--- src/rtl/srt_div_sched.sv ---
// Round-robin front end that time-shares a single SRT divider core among NREQ requesters.
// Divide-by-zero and core timeouts are resolved here without involving the core.
module srt_div_sched #(
   parameter int NREQ = 4,
   parameter int W    = 64,
   parameter int TMO  = 200,
   parameter int IDW  = 2
) (
   input  logic              CLK,
   input  logic              RSTN,
   input  logic [NREQ-1:0]   REQ_V,
   output logic [NREQ-1:0]   REQ_RDY,
   input  logic [NREQ*W-1:0] REQ_DVD,
   input  logic [NREQ*W-1:0] REQ_DSR,
   output logic              DIV_START,
   output logic [W-1:0]      DIV_DVD,
   output logic [W-1:0]      DIV_DSR,
   input  logic              DIV_DONE,
   input  logic [W-1:0]      DIV_Q,
   input  logic [W-1:0]      DIV_R,
   output logic              RSP_V,
   input  logic              RSP_RDY,
   output logic [IDW-1:0]    RSP_ID,
   output logic [W-1:0]      RSP_Q,
   output logic [W-1:0]      RSP_R,
   output logic              RSP_DZ,
   output logic              RSP_TO,
   output logic              BUSY
);

   localparam int TW = $clog2(TMO) + 1;

   typedef enum logic [1:0] {
      IDLE  = 2'd0,
      ISSUE = 2'd1,
      WAIT  = 2'd2,
      RESP  = 2'd3
   } state_t;

   state_t         state_reg, state_next;
   logic [IDW-1:0] rr_reg, rr_next;
   logic [IDW-1:0] id_reg, id_next;
   logic [W-1:0]   dvd_reg, dvd_next;
   logic [W-1:0]   dsr_reg, dsr_next;
   logic [TW-1:0]  timer_reg, timer_next;
   logic [W-1:0]   q_reg, q_next;
   logic [W-1:0]   r_reg, r_next;
   logic           dz_reg, dz_next;
   logic           to_reg, to_next;

   logic [W-1:0]   dvd_arr [NREQ];
   logic [W-1:0]   dsr_arr [NREQ];
   logic           any_req;
   logic [IDW-1:0] grant_idx;
   logic [IDW-1:0] cand_idx;

   generate
      for (genvar gi = 0; gi < NREQ; gi++) begin : g_unpack
         assign dvd_arr[gi] = REQ_DVD[gi*W +: W];
         assign dsr_arr[gi] = REQ_DSR[gi*W +: W];
      end
   endgenerate

   // First active requester at or after the rr pointer, wrapping around.
   always_comb begin
      any_req   = 1'b0;
      grant_idx = '0;
      cand_idx  = '0;
      for (int k = 0; k < NREQ; k++) begin
         cand_idx = IDW'((int'(rr_reg) + k) % NREQ);
         if (!any_req && REQ_V[cand_idx]) begin
            any_req   = 1'b1;
            grant_idx = cand_idx;
         end
      end
   end

   always_comb begin
      REQ_RDY = '0;
      if (state_reg == IDLE && any_req && RSTN)
         REQ_RDY[grant_idx] = 1'b1;
   end

   always_comb begin
      state_next = state_reg;
      rr_next    = rr_reg;
      id_next    = id_reg;
      dvd_next   = dvd_reg;
      dsr_next   = dsr_reg;
      timer_next = timer_reg;
      q_next     = q_reg;
      r_next     = r_reg;
      dz_next    = dz_reg;
      to_next    = to_reg;
      case (state_reg)
         IDLE: begin
            if (any_req) begin
               id_next  = grant_idx;
               dvd_next = dvd_arr[grant_idx];
               dsr_next = dsr_arr[grant_idx];
               if (int'(grant_idx) == NREQ - 1)
                  rr_next = '0;
               else
                  rr_next = grant_idx + IDW'(1);
               state_next = ISSUE;
            end
         end
         ISSUE: begin
            timer_next = '0;
            // A zero divisor never reaches the core; the answer is known already.
            if (dsr_reg == '0) begin
               q_next     = '1;
               r_next     = dvd_reg;
               dz_next    = 1'b1;
               to_next    = 1'b0;
               state_next = RESP;
            end else begin
               state_next = WAIT;
            end
         end
         WAIT: begin
            if (timer_reg != '1)
               timer_next = timer_reg + TW'(1);
            if (DIV_DONE) begin
               q_next     = DIV_Q;
               r_next     = DIV_R;
               dz_next    = 1'b0;
               to_next    = 1'b0;
               state_next = RESP;
            end else if (int'(timer_reg) >= TMO - 2) begin
               q_next     = '0;
               r_next     = '0;
               dz_next    = 1'b0;
               to_next    = 1'b1;
               state_next = RESP;
            end
         end
         RESP: begin
            if (RSP_RDY)
               state_next = IDLE;
         end
         default: state_next = IDLE;
      endcase
   end

   always_ff @(posedge CLK or negedge RSTN) begin
      if (!RSTN) begin
         state_reg <= IDLE;
         rr_reg    <= '0;
         id_reg    <= '0;
         dvd_reg   <= '0;
         dsr_reg   <= '0;
         timer_reg <= '0;
         q_reg     <= '0;
         r_reg     <= '0;
         dz_reg    <= 1'b0;
         to_reg    <= 1'b0;
      end else begin
         state_reg <= state_next;
         rr_reg    <= rr_next;
         id_reg    <= id_next;
         dvd_reg   <= dvd_next;
         dsr_reg   <= dsr_next;
         timer_reg <= timer_next;
         q_reg     <= q_next;
         r_reg     <= r_next;
         dz_reg    <= dz_next;
         to_reg    <= to_next;
      end
   end

   assign DIV_START = (state_reg == ISSUE) && (dsr_reg != '0);
   assign DIV_DVD   = dvd_reg;
   assign DIV_DSR   = dsr_reg;
   assign RSP_V     = (state_reg == RESP);
   assign RSP_ID    = id_reg;
   assign RSP_Q     = q_reg;
   assign RSP_R     = r_reg;
   assign RSP_DZ    = dz_reg;
   assign RSP_TO    = to_reg;
   assign BUSY      = (state_reg != IDLE);

endmodule

--- config.mk ---
export PLATFORM = ihp-sg13g2
export DESIGN_NAME = srt_div_sched
export DESIGN_NICKNAME = d
export VERILOG_FILES = /design/src/rtl/srt_div_sched.sv
export SDC_FILE = /design/constraint.sdc
export NUM_CORES = 1
export LEC_CHECK = 0
export ABC_CLOCK_PERIOD_IN_PS = 3400
export BUFFER_PORTS_ARGS = -buffer_cell sg13g2_buf_2
export CORE_UTILIZATION = 30
export DETAILED_ROUTE_END_ITERATION = 7
export HOLD_SLACK_MARGIN = 0.08
export PLACE_DENSITY = 0.6
export SYNTH_ARGS = -nofsm -noshare
export SYNTH_HDL_FRONTEND = slang
export SYNTH_SLANG_ARGS = --single-unit
--- constraint.sdc ---
create_clock -name CLK -period 3.4 [get_ports CLK]
set_input_delay 0.34 -clock CLK [delete_from_list [all_inputs] [get_ports CLK]]
set_output_delay 0.34 -clock CLK [all_outputs]
set_load 0.05 [all_outputs]
==> run metrics, run 1 <==
status finished clean; register area share after synthesis 0.425; GRT Total Usage 0.111; Clock Skews 0.00974 ns; Antenna diodes 0; Crit Path Category reg2reg; Worst Setup End Kind flop; Critical-path top delay cell nor4_2; fillcell total about 6600; post-synth cell types 36; CTS tree done; row count 85; CP Cell Sequence nor4_1, nand4_1, nor4_2, nand2_2, buf_2, buf_2, buf_1, buf_1, a22oi_1; Netlist Area Pre-Place 31500 um^2; max_cap viols 0; fin crit period about 2.1 ns; final clock period utilization by the worst path 0.626; Initial Util 0.303; postcts setup bufs 0; Vias 17454; post-route setup TNS 0 ns; #FFs+latches synth 273; Final Cell Area 41600 um^2; H-Tree Depth 3; max-fanout violation count 0; Synth Warn # 1; final net count 3728; largest net degree at the start of global routing 9; top-count cell post-synth inv_1; cell taking the most area after synthesis dfrbpq_1; Reg area ~13000 um^2; DR vias/cell 5.66; core area roughly 100000 um^2; Ports roughly 900; Synth Net Count 2670; First-pass DRT Iterations 6; share of cells above drive strength 1 0.324; CTS Buffer Depth 3; Setup Slack @ Placement 1.16 ns; synth top area cells dfrbpq_1 (43%), mux2_1 (15%), inv_1 (9.0%); PortBufs 914; Hold Crit Class in2reg; CTS root buf buf_16; Max-Slew Margin vs Limit 0.821; RSZ-0062 raised after global routing no; Crit path arrival time 2.27 ns; initial antenna violation count 0; area delta synth->final 32.1%; instance count of the mapped netlist 2022; Commonest cells post-synth inv_1 (520), dfrbpq_1 (273), nor2_1 (269), mux2_1 (258); final hold violation count 0; Final GP Congestion 0.677; first-pass GRT wire length 156000 um; Final HPWL DP 99900 um; Post-Route WL 115000 um; leakage power around 4100 nW; Sink Count 273; drt initial violations 1005; Peak supply drop 0.00612 V; Worst-Margin Slew 0.449 ns; insertion delay to the later sink of the worst-skew pair 0.28 ns; Avg Cell Area, Syn 15.6 um^2; CTS buffer count 44; PnR worst setup slack 1.27 ns; clk slew on worst S/H paths roughly 0.03 ns; multi-input logic area between 10000 and 15000 um^2; GRT overflow 0; slowest stage delay, CP 0.32 ns; WP data required 3.54 ns; Hold-fix buffers, CTS 0; CP max FO 8; die height approximately 360 um; Die Width about 360 um; DR WL/cell 37.3 um; PD cells 442 nW/um^2; Yosys top cell area share 0.425; DIE AREA ~130000 um^2; prevailing post-synth register cell dfrbpq_1; final setup fails 0; number of global-route vias before repair 18653; Tapcells 0; Fmax achieved 0.470 GHz; DP Area 39300 um^2; DRC viols 0; PostCTS Resize Cnt 0; Slew Limit Fails 0; CP startpoint kind flop; Final ANT Viol Nets 0
[metrics by stage]
step | hold slack (ns) | std cells | utilization | power (mW)
floorplan | 0.272 | 2022 | - | 12.4
global placement | 0.288 | 3034 | 0.378 | 15.2
detailed placement | 0.291 | 3034 | 0.378 | 15.2
CTS | 0.174 | 3085 | 0.400 | 18.4
global route | 0.175 | 3085 | 0.400 | 19.2
finish | 0.224 | 3085 | 0.400 | 18.4
[cells by family after synthesis]
logic type,after synthesis,share of synthesized area
multiplexers,259,0.150
buffers and inverters,682,0.166
XOR/XNOR,4,0.00185
AND/OR/NAND/NOR,461,0.128
AO/OA/AOI/OAI,343,0.129
flip-flops,273,0.425
[critical path: cells and delay by family (launching register included)]
| family | cells | cell delay (ns) |
|---|---|---|
| AOI/OAI and AO/OA | 1 | 0.10 |
| and+or+nand+nor | 4 | 1.11 |
| DFF | 1 | 0.19 |
| buffers and inverters | 4 | 0.59 |
[layout make-up]
type,count,area share
Clock buffer,50,0.0546
Clock inverter,1,0.000131
Inverter,520,0.0681
Multi-Input combinational cell,1067,0.310
Sequential cell,273,0.322
Timing Repair Buffer,1174,0.246
[layer usage]
layer | wire length, um | track usage | vias to the layer above
Metal5 | 49 | 0 | -
Metal4 | 2880 | 0.000916 | 2
Metal3 | 62700 | 0.216 | 311
Metal2 | 49500 | 0.227 | 8185
Metal1 | - | - | 8956
[power breakdown]
part | switching, mW | internal (mW) | total, mW
logic | 5.28 | 2.66 | 7.94
registers | 0.805 | 6.44 | 7.24
clock network | 1.04 | 2.14 | 3.18
total | 7.12 | 11.2 | 18.4
[layout by cell type (no fill, tap or decap)]
master    count
nand2_1      75
or2_1         1
and2_1        6
dfrbpq_1    273
inv_1       521
mux4_1        1
and3_1       64
o21ai_1       9
a21o_2        1
or4_1         1
buf_1       247
buf_2       927
nand3_1       5
xor2_1        3
mux2_1      258
a221oi_1    130
a22oi_1     130
nand2_2       1
buf_16       50
nand2b_1      5
nor4_2       15
nand4_1       5
xnor2_1       1
nor2b_1       2
nor2_2        3
or3_1         2
and4_1        2
nor4_1        2
nor3_1        1
a21oi_1      72
a21o_1        1
nor2_1      269
nor2b_2       1
nand3b_1      1
[final timing paths]
check                           cells past startpoint                     start                        to  slack (ns)
worst max register to register                      9   DIV_DSR[43]$_DFFE_PN0P_     RSP_Q[57]$_DFFE_PN0P_        1.27
max in group asynchronous                           5                      RSTN     RSP_R[42]$_DFFE_PN0P_        1.89
worst max-delay path                                9   DIV_DSR[43]$_DFFE_PN0P_     RSP_Q[57]$_DFFE_PN0P_        1.27
worst min-delay path                                2                   RSP_RDY  state_reg[1]$_DFFE_PN0P_        0.22
worst min register to register                      2  timer_reg[7]$_DFFE_PN0P_  timer_reg[7]$_DFFE_PN0P_        0.30
min in group asynchronous                           1                      RSTN      RSP_R[4]$_DFFE_PN0P_        0.39
Power figures use the tool's default switching activity.
==> inputs of run 2 (changes only) <==
--- a/config.mk
+++ b/config.mk
@@ -5,12 +5,13 @@
 export SDC_FILE = /design/constraint.sdc
 export NUM_CORES = 1
 export LEC_CHECK = 0
-export ABC_CLOCK_PERIOD_IN_PS = 3400
+export ABC_AREA = 1
+export ABC_CLOCK_PERIOD_IN_PS = 1900
 export BUFFER_PORTS_ARGS = -buffer_cell sg13g2_buf_2
 export CORE_UTILIZATION = 30
 export DETAILED_ROUTE_END_ITERATION = 7
 export HOLD_SLACK_MARGIN = 0.08
-export PLACE_DENSITY = 0.6
+export PLACE_DENSITY = 0.62
 export SYNTH_ARGS = -nofsm -noshare
 export SYNTH_HDL_FRONTEND = slang
 export SYNTH_SLANG_ARGS = --single-unit
==> constraint.sdc (replaced) <==
create_clock -name CLK -period 1.9 [get_ports CLK]
set_input_delay 0.19 -clock CLK [delete_from_list [all_inputs] [get_ports CLK]]
set_output_delay 0.19 -clock CLK [all_outputs]
set_load 0.05 [all_outputs]
==> run 2 against run 1 <==
Net effect:
- global-route usage grew 1.4 points
- first-iteration DRC count up 31%
- critical path depth up 3
- synthesized cell count is 16% higher
- clock power increased by 80%
- total power rose by 140%
- via count is 16% higher
==> run metrics, run 2 <==
status finished clean (unchanged); synth top area cells dfrbpq_1 (42%), nand2_1 (12%), nand3_1 (9.7%) (was dfrbpq_1 (43%), mux2_1 (15%), inv_1 (9.0%)); DRC viols 0 (unchanged); final clock period utilization by the worst path 0.983; DIE AREA 129000 um^2 (about the same); CP startpoint kind flop (unchanged); Commonest cells post-synth nand2_1 (518), nand3_1 (337), dfrbpq_1 (273), nor2b_1 (203), inv_1 (150) (was inv_1 (520), dfrbpq_1 (273), nor2_1 (269), mux2_1 (258)); initial antenna violation count 0 (unchanged); Post-Route WL 130000 um (was 115000 um); max-fanout violation count 0 (unchanged); clk slew on worst S/H paths 0.03 ns (about the same); DR WL/cell 36.3 um (was 37.3 um); Metal2 WL 55700 um (was 49500 um); fin crit period ~1.9 ns; die height 359 um (about the same); final setup fails 0 (unchanged); fillcell total 6600 (was 6603); PD cells 968 nW/um^2 (was 442 nW/um^2); CP max FO 4 (was 8); Antenna diodes 0 (unchanged); cell taking the most area after synthesis dfrbpq_1 (unchanged); Avg Cell Area, Syn 13.4 um^2 (was 15.6 um^2); multi-input logic area 15200 um^2 (was 12900 um^2); Tot Pwr 43.7 mW (was 18.4 mW); Hold Crit Class in2reg (unchanged); CP Cell Sequence buf_8, xnor2_1, nand2_2, nand2_2, nor2_2, nand2_2, nand3_1, buf_8, buf_16, buf_16, nor4_2, buf_8 (was nor4_1, nand4_1, nor4_2, nand2_2, buf_2, buf_2, buf_1, buf_1, a22oi_1); RSZ-0062 raised after global routing yes (was no); drt initial violations 1319 (was 1005); register area share after synthesis 0.425 (about the same); Crit path arrival time 1.68 ns (was 2.27 ns); Slew Limit Fails 0 (unchanged); CTS buffer count 44 (unchanged); H-Tree Depth 3 (unchanged); most frequent cells in the layout buf_2 (975), nand2_1 (511), nand3_1 (337) (was buf_2 (927), inv_1 (521), dfrbpq_1 (273)); post-synth cell types 28 (was 36); max_cap viols 0 (unchanged); DR vias/cell 5.67 (was 5.66); largest net degree at the start of global routing 9 (unchanged); post-route setup TNS 0 ns (unchanged); #FFs+latches synth 273 (unchanged); leakage power 3970 nW (was 4150 nW); number of global-route vias before repair 20682 (was 18653); Synth Warn # 1 (unchanged); core area 104000 um^2 (unchanged); First-pass DRT Iterations 5 (was 6); Final ANT Viol Nets 0 (unchanged); PortBufs 914 (unchanged); prevailing post-synth register cell dfrbpq_1 (unchanged); insertion delay to the later sink of the worst-skew pair 0.28 ns (about the same); row count 85 (unchanged); share of cells above drive strength 1 0.348 (was 0.324); Netlist Area Pre-Place 31500 um^2 (about the same); Ports 915 (unchanged); final net count 4226 (was 3728); Reg area 13400 um^2 (about the same); Final HPWL DP 112000 um (was 99900 um); Vias 20327 (was 17454); Sink Count 273 (unchanged); Final GP Congestion 0.660 (was 0.677); final hold violation count 0 (unchanged); CTS Buffer Depth 3 (unchanged); Metal4 Routed Length 4800 um (was 2880 um); CTS tree done (unchanged); Yosys top cell area share 0.425 (about the same); slowest stage delay, CP 0.20 ns (was 0.32 ns); Worst-Margin Slew 0.288 ns (was 0.449 ns); hold slack 0.142 ns (was 0.224 ns); area delta synth->final 43.4% (was 32.1%); CTS root buf buf_16 (unchanged); Metal3 routed WL 69200 um (was 62700 um); Tapcells 0 (unchanged); Critical-path top delay cell dfrbpq_2 (was nor4_2); Peak supply drop 0.0201 V (was 0.00612 V); Die Width 359 um (about the same); GRT overflow 0 (unchanged); Synth Net Count 2999 (was 2670); Crit Path Category reg2out (was reg2reg); first-pass GRT wire length 175000 um (was 156000 um); WP buf/inv 5 (was 4); commonest non-fill, non-tap cell in the layout buf_2 (unchanged); Clock Skews 0.00596 ns (was 0.00974 ns); instance count of the mapped netlist 2351 (was 2022); Initial Util 0.303 (about the same); WP data required 1.71 ns (was 3.54 ns); Fmax achieved 0.536 GHz; Worst Setup End Kind output pin (was flop); crit-path leading delay family simple AND/OR/NAND/NOR gates (unchanged); Max-Slew Margin vs Limit 0.885 (was 0.821); top-count cell post-synth nand2_1 (was inv_1); GRT Total Usage 0.125 (was 0.111)
[run 2: cell count changes after synthesis, moves of 64 or more]
cell,before,now
mux2_1,258,0
nand3_1,5,337
o21ai_1,9,131
nor3_1,1,102
and3_1,64,0
nor2_1,269,125
a22oi_1,130,0
nor2b_1,2,203
nand2_1,75,518
a21oi_1,72,147
inv_1,520,150
a221oi_1,130,0
[run 2: kinds of logic after synthesis]
logic type / Yosys count / synth area share
AND/OR/NAND/NOR: 1452 / 0.394
buffers and inverters: 342 / 0.0989
AO/OA/AOI/OAI: 282 / 0.0818
flip-flops: 273 / 0.425
XOR/XNOR: 2 / 0.000922
[run 2: repair_timing]
| item | in CTS | in global routing |
|---|---|---|
| setup endpoints to repair | 9 | 142 |
| setup buffers | 5 | 15 |
| endpoints found under the hold margin | 27 | 2 |
| gates resized for setup | 24 | 69 |
| pin swaps | 5 | 21 |
| hold buffers | 27 | 2 |
[run 2: metal layers]
metal	vias to the layer above	GRT usage	share of wire
Metal4	18	0.00190	0.037
Metal1	10313	-	-
Metal3	581	0.240	0.53
Metal5	-	0	0.0019
Metal2	9415	0.259	0.43
[run 2: worst paths after layout]
check	start	end	slack, ns	depth (start not counted)
max in group asynchronous	RSTN	RSP_Q[36]$_DFFE_PN0P_	0.96	5
min in group asynchronous	RSTN	DIV_DSR[14]$_DFFE_PN0P_	0.16	1
worst min-delay path	DIV_Q[18]	RSP_Q[18]$_DFFE_PN0P_	0.14	3
worst max-delay path	rr_reg[0]$_DFFE_PN0P_	REQ_RDY[0]	0.03	12
worst max register to register	rr_reg[0]$_DFFE_PN0P_	DIV_DSR[44]$_DFFE_PN0P_	0.05	17
worst min register to register	timer_reg[2]$_DFFE_PN0P_	timer_reg[2]$_DFFE_PN0P_	0.29	2
[run 2: tightest hold or removal path, cell delays in order]
cell     delay [ns]
buf_2          0.06
a21oi_1        0.07
a21oi_1        0.06
[run 2: per-stage QoR]
stage | instances | setup WS, ns | area, um^2 | util
2_1_floorplan | 2351 | 0.0201 | 31500 | -
3_3_place_gp | 3483 | -0.0115 | 41700 | 0.401
3_5_place_dp | 3484 | -0.0539 | 41700 | 0.401
4_1_cts | 3567 | -0.0638 | 44600 | 0.429
5_1_grt | 3583 | -0.126 | 45200 | 0.434
6_report | 3583 | 0.0332 | 45200 | 0.434
[run 2: area by class of cell]
class,instances,area share
Clock buffer,50,0.0502
Clock inverter,1,0.000121
Inverter,156,0.0194
Multi-Input combinational cell,1736,0.336
Sequential cell,273,0.296
Timing Repair Buffer,1367,0.298
[run 2: power breakdown]
group | internal, mW | switching (mW) | total [mW]
Combinational | 9.46 | 16.0 | 25.4
Clock | 3.83 | 1.91 | 5.73
Sequential | 11.4 | 1.16 | 12.6
==> inputs of run 3 (changes only) <==
--- a/config.mk
+++ b/config.mk
@@ -6,12 +6,12 @@
 export NUM_CORES = 1
 export LEC_CHECK = 0
 export ABC_AREA = 1
-export ABC_CLOCK_PERIOD_IN_PS = 1900
+export ABC_CLOCK_PERIOD_IN_PS = 2300
 export BUFFER_PORTS_ARGS = -buffer_cell sg13g2_buf_2
 export CORE_UTILIZATION = 30
 export DETAILED_ROUTE_END_ITERATION = 7
 export HOLD_SLACK_MARGIN = 0.08
-export PLACE_DENSITY = 0.62
+export PLACE_DENSITY = 0.6
 export SYNTH_ARGS = -nofsm -noshare
 export SYNTH_HDL_FRONTEND = slang
 export SYNTH_SLANG_ARGS = --single-unit
==> constraint.sdc (replaced) <==
create_clock -name CLK -period 2.3 [get_ports CLK]
set_input_delay 0.23 -clock CLK [delete_from_list [all_inputs] [get_ports CLK]]
set_output_delay 0.23 -clock CLK [all_outputs]
set_load 0.05 [all_outputs]
==> run 3 against run 2 <==
Net effect:
- count of clock-buffer cells in the layout unchanged
- worst setup slack better by 0.16 ns
- worst hold slack gained 0.015 ns
- die area did not move
- total power down 21%
- first-iteration DRC count shrank 12%
- critical path type is now reg2reg
- largest power group unchanged
==> run metrics, run 3 (synthesized netlist as in run 2, its figures left out) <==
status finished clean (unchanged); DR WL/cell 36.6 um (was 36.3 um); GRT Total Usage 0.124 (was 0.125); PnR worst setup slack 0.193 ns (was 0.0332 ns); CTS Buffer Depth 3 (unchanged); final clock period utilization by the worst path 0.916; initial antenna violation count 0 (unchanged); CTS root buf buf_16 (unchanged); final hold violation count 0 (unchanged); Worst-Margin Slew 0.346 ns (was 0.288 ns); R2R setup slack 0.19 ns (was 0.05 ns); Slew Limit Fails 0 (unchanged); leakage power 4040 nW (was 3970 nW); Sink Count 273 (unchanged); WP data required 2.46 ns (was 1.71 ns); Post-Route WL 128000 um (was 130000 um); CP startpoint kind flop (unchanged); Final HPWL DP 112000 um (about the same); fin crit period approximately 2.1 ns; CTS tree done (unchanged); max-fanout violation count 0 (unchanged); most frequent cells in the layout buf_2 (953), nand2_1 (518), nand3_1 (337) (was buf_2 (975), nand2_1 (511), nand3_1 (337)); Ports 915 (unchanged); Max-Slew Margin vs Limit 0.862 (was 0.885); PortBufs 914 (unchanged); final net count 4136 (was 4226); largest net degree at the start of global routing 9 (unchanged); Crit path arrival time 2.26 ns (was 1.68 ns); Antenna diodes 0 (unchanged); Setup Slack @ Placement 0.256 ns (was -0.0539 ns); DR vias/cell 5.71 (was 5.67); Fmax achieved about 0.47 GHz; Peak supply drop 0.0158 V (was 0.0201 V); GRT overflow 0 (unchanged); post-route setup TNS 0 ns (unchanged); DRC viols 0 (unchanged); DIE AREA 129000 um^2 (unchanged); Hold-fix buffers, CTS 0 (was 27); Hold Crit Class in2reg (unchanged); PD cells 800 nW/um^2 (was 968 nW/um^2); CP max FO 8 (was 4); area delta synth->final 37.7% (was 43.4%); drt initial violations 1156 (was 1319); Final GP Congestion 0.660 (about the same); share of cells above drive strength 1 0.329 (was 0.348); first-pass GRT wire length 174000 um (was 175000 um); die height 359 um (unchanged); Clock Skews 0.00577 ns (was 0.00596 ns); commonest non-fill, non-tap cell in the layout buf_2 (unchanged); Initial Util 0.303 (unchanged); row count 85 (unchanged); Crit Path Category reg2reg (was reg2out); number of global-route vias before repair 20878 (was 20682); Die Width 359 um (unchanged); insertion delay to the later sink of the worst-skew pair 0.28 ns (about the same); H-Tree Depth 3 (unchanged); Final ANT Viol Nets 0 (unchanged); clk slew on worst S/H paths 0.02 ns (was 0.03 ns); core area 104000 um^2 (unchanged); Tapcells 0 (unchanged); final setup fails 0 (unchanged); Vias 19928 (was 20327); max_cap viols 0 (unchanged); RSZ-0062 raised after global routing no (was yes); Worst Setup End Kind flop (was output pin); CTS buffer count 44 (unchanged); First-pass DRT Iterations 5 (unchanged); fillcell total 6738 (was 6600)
==> run 3: worst max-delay path: stages, from the launching register on <==
cell and delay [ns]:
dfrbpq_1 0.23, buf_2 0.14, nor2_2 0.10, nor2_1 0.07, nor2_2 0.08, nand4_1 0.15
nand3_1 0.13, buf_1 0.10, buf_4 0.14, buf_1 0.16, buf_1 0.14, buf_1 0.17
nand3_1 0.18, nand2_1 0.08, nor3_1 0.04, nor2b_1 0.05
==> run 3: path summary, 6_finish.rpt <==
| path | from | end | cells after the start |
|---|---|---|---|
| min in group asynchronous | RSTN | RSP_R[19]$_DFFE_PN0P_ | 2 |
| worst min register to register | RSP_R[51]$_DFFE_PN0P_ | RSP_R[51]$_DFFE_PN0P_ | 2 |
| worst min-delay path | RSP_RDY | state_reg[0]$_DFFE_PN0P_ | 3 |
| max in group asynchronous | RSTN | RSP_Q[23]$_DFFE_PN0P_ | 5 |
| worst max-delay path | rr_reg[0]$_DFFE_PN0P_ | DIV_DSR[11]$_DFFE_PN0P_ | 15 |
| worst max register to register | rr_reg[0]$_DFFE_PN0P_ | DIV_DSR[11]$_DFFE_PN0P_ | 15 |
==> run 3: final cells by class <==
type	count	area, um^2	area share
clock buffer	50	2270	0.0523
clock inverter	1	5.44	0.000126
inverter	156	867	0.0200
multi-input combinational	1736	15000	0.346
sequential	273	13400	0.308
timing repair buffer	1277	11800	0.273
==> run 3: report_power, final <==
| group | internal, mW | switching [mW] |
|---|---|---|
| Clock | 3.16 | 1.57 |
| Sequential | 9.41 | 0.989 |
| Combinational | 6.60 | 12.9 |
| Total | 19.2 | 15.5 |
==> run 3: through the flow <==
step	instance area (um^2)	cells	utilization	power, mW	hold slack [ns]
floorplan	31500	2351	-	23.3	0.264
global placement	41100	3440	0.395	29.7	0.276
detailed placement	41100	3440	0.395	29.8	0.282
CTS	43300	3491	0.417	34.6	0.0958
global route	43400	3493	0.417	36.7	0.0946
finish	43400	3493	0.417	34.7	0.158
==> run 3: what timing repair did <==
item / 4_1_cts / 5_1_grt
setup buffers: 0 / 2
endpoints found under the hold margin: 0 / 0
setup endpoints to repair: 0 / 2
gates resized for setup: 0 / 1
==> run 3: routing by layer <==
layer,vias to the layer above,GRT usage,wire length [um],part of all wire
Metal1,10144,-,-,-
Metal2,9283,0.248,52500,0.41
Metal3,492,0.246,71400,0.56
Metal5,-,0,86,0.00067
Metal4,9,0.00105,3910,0.031
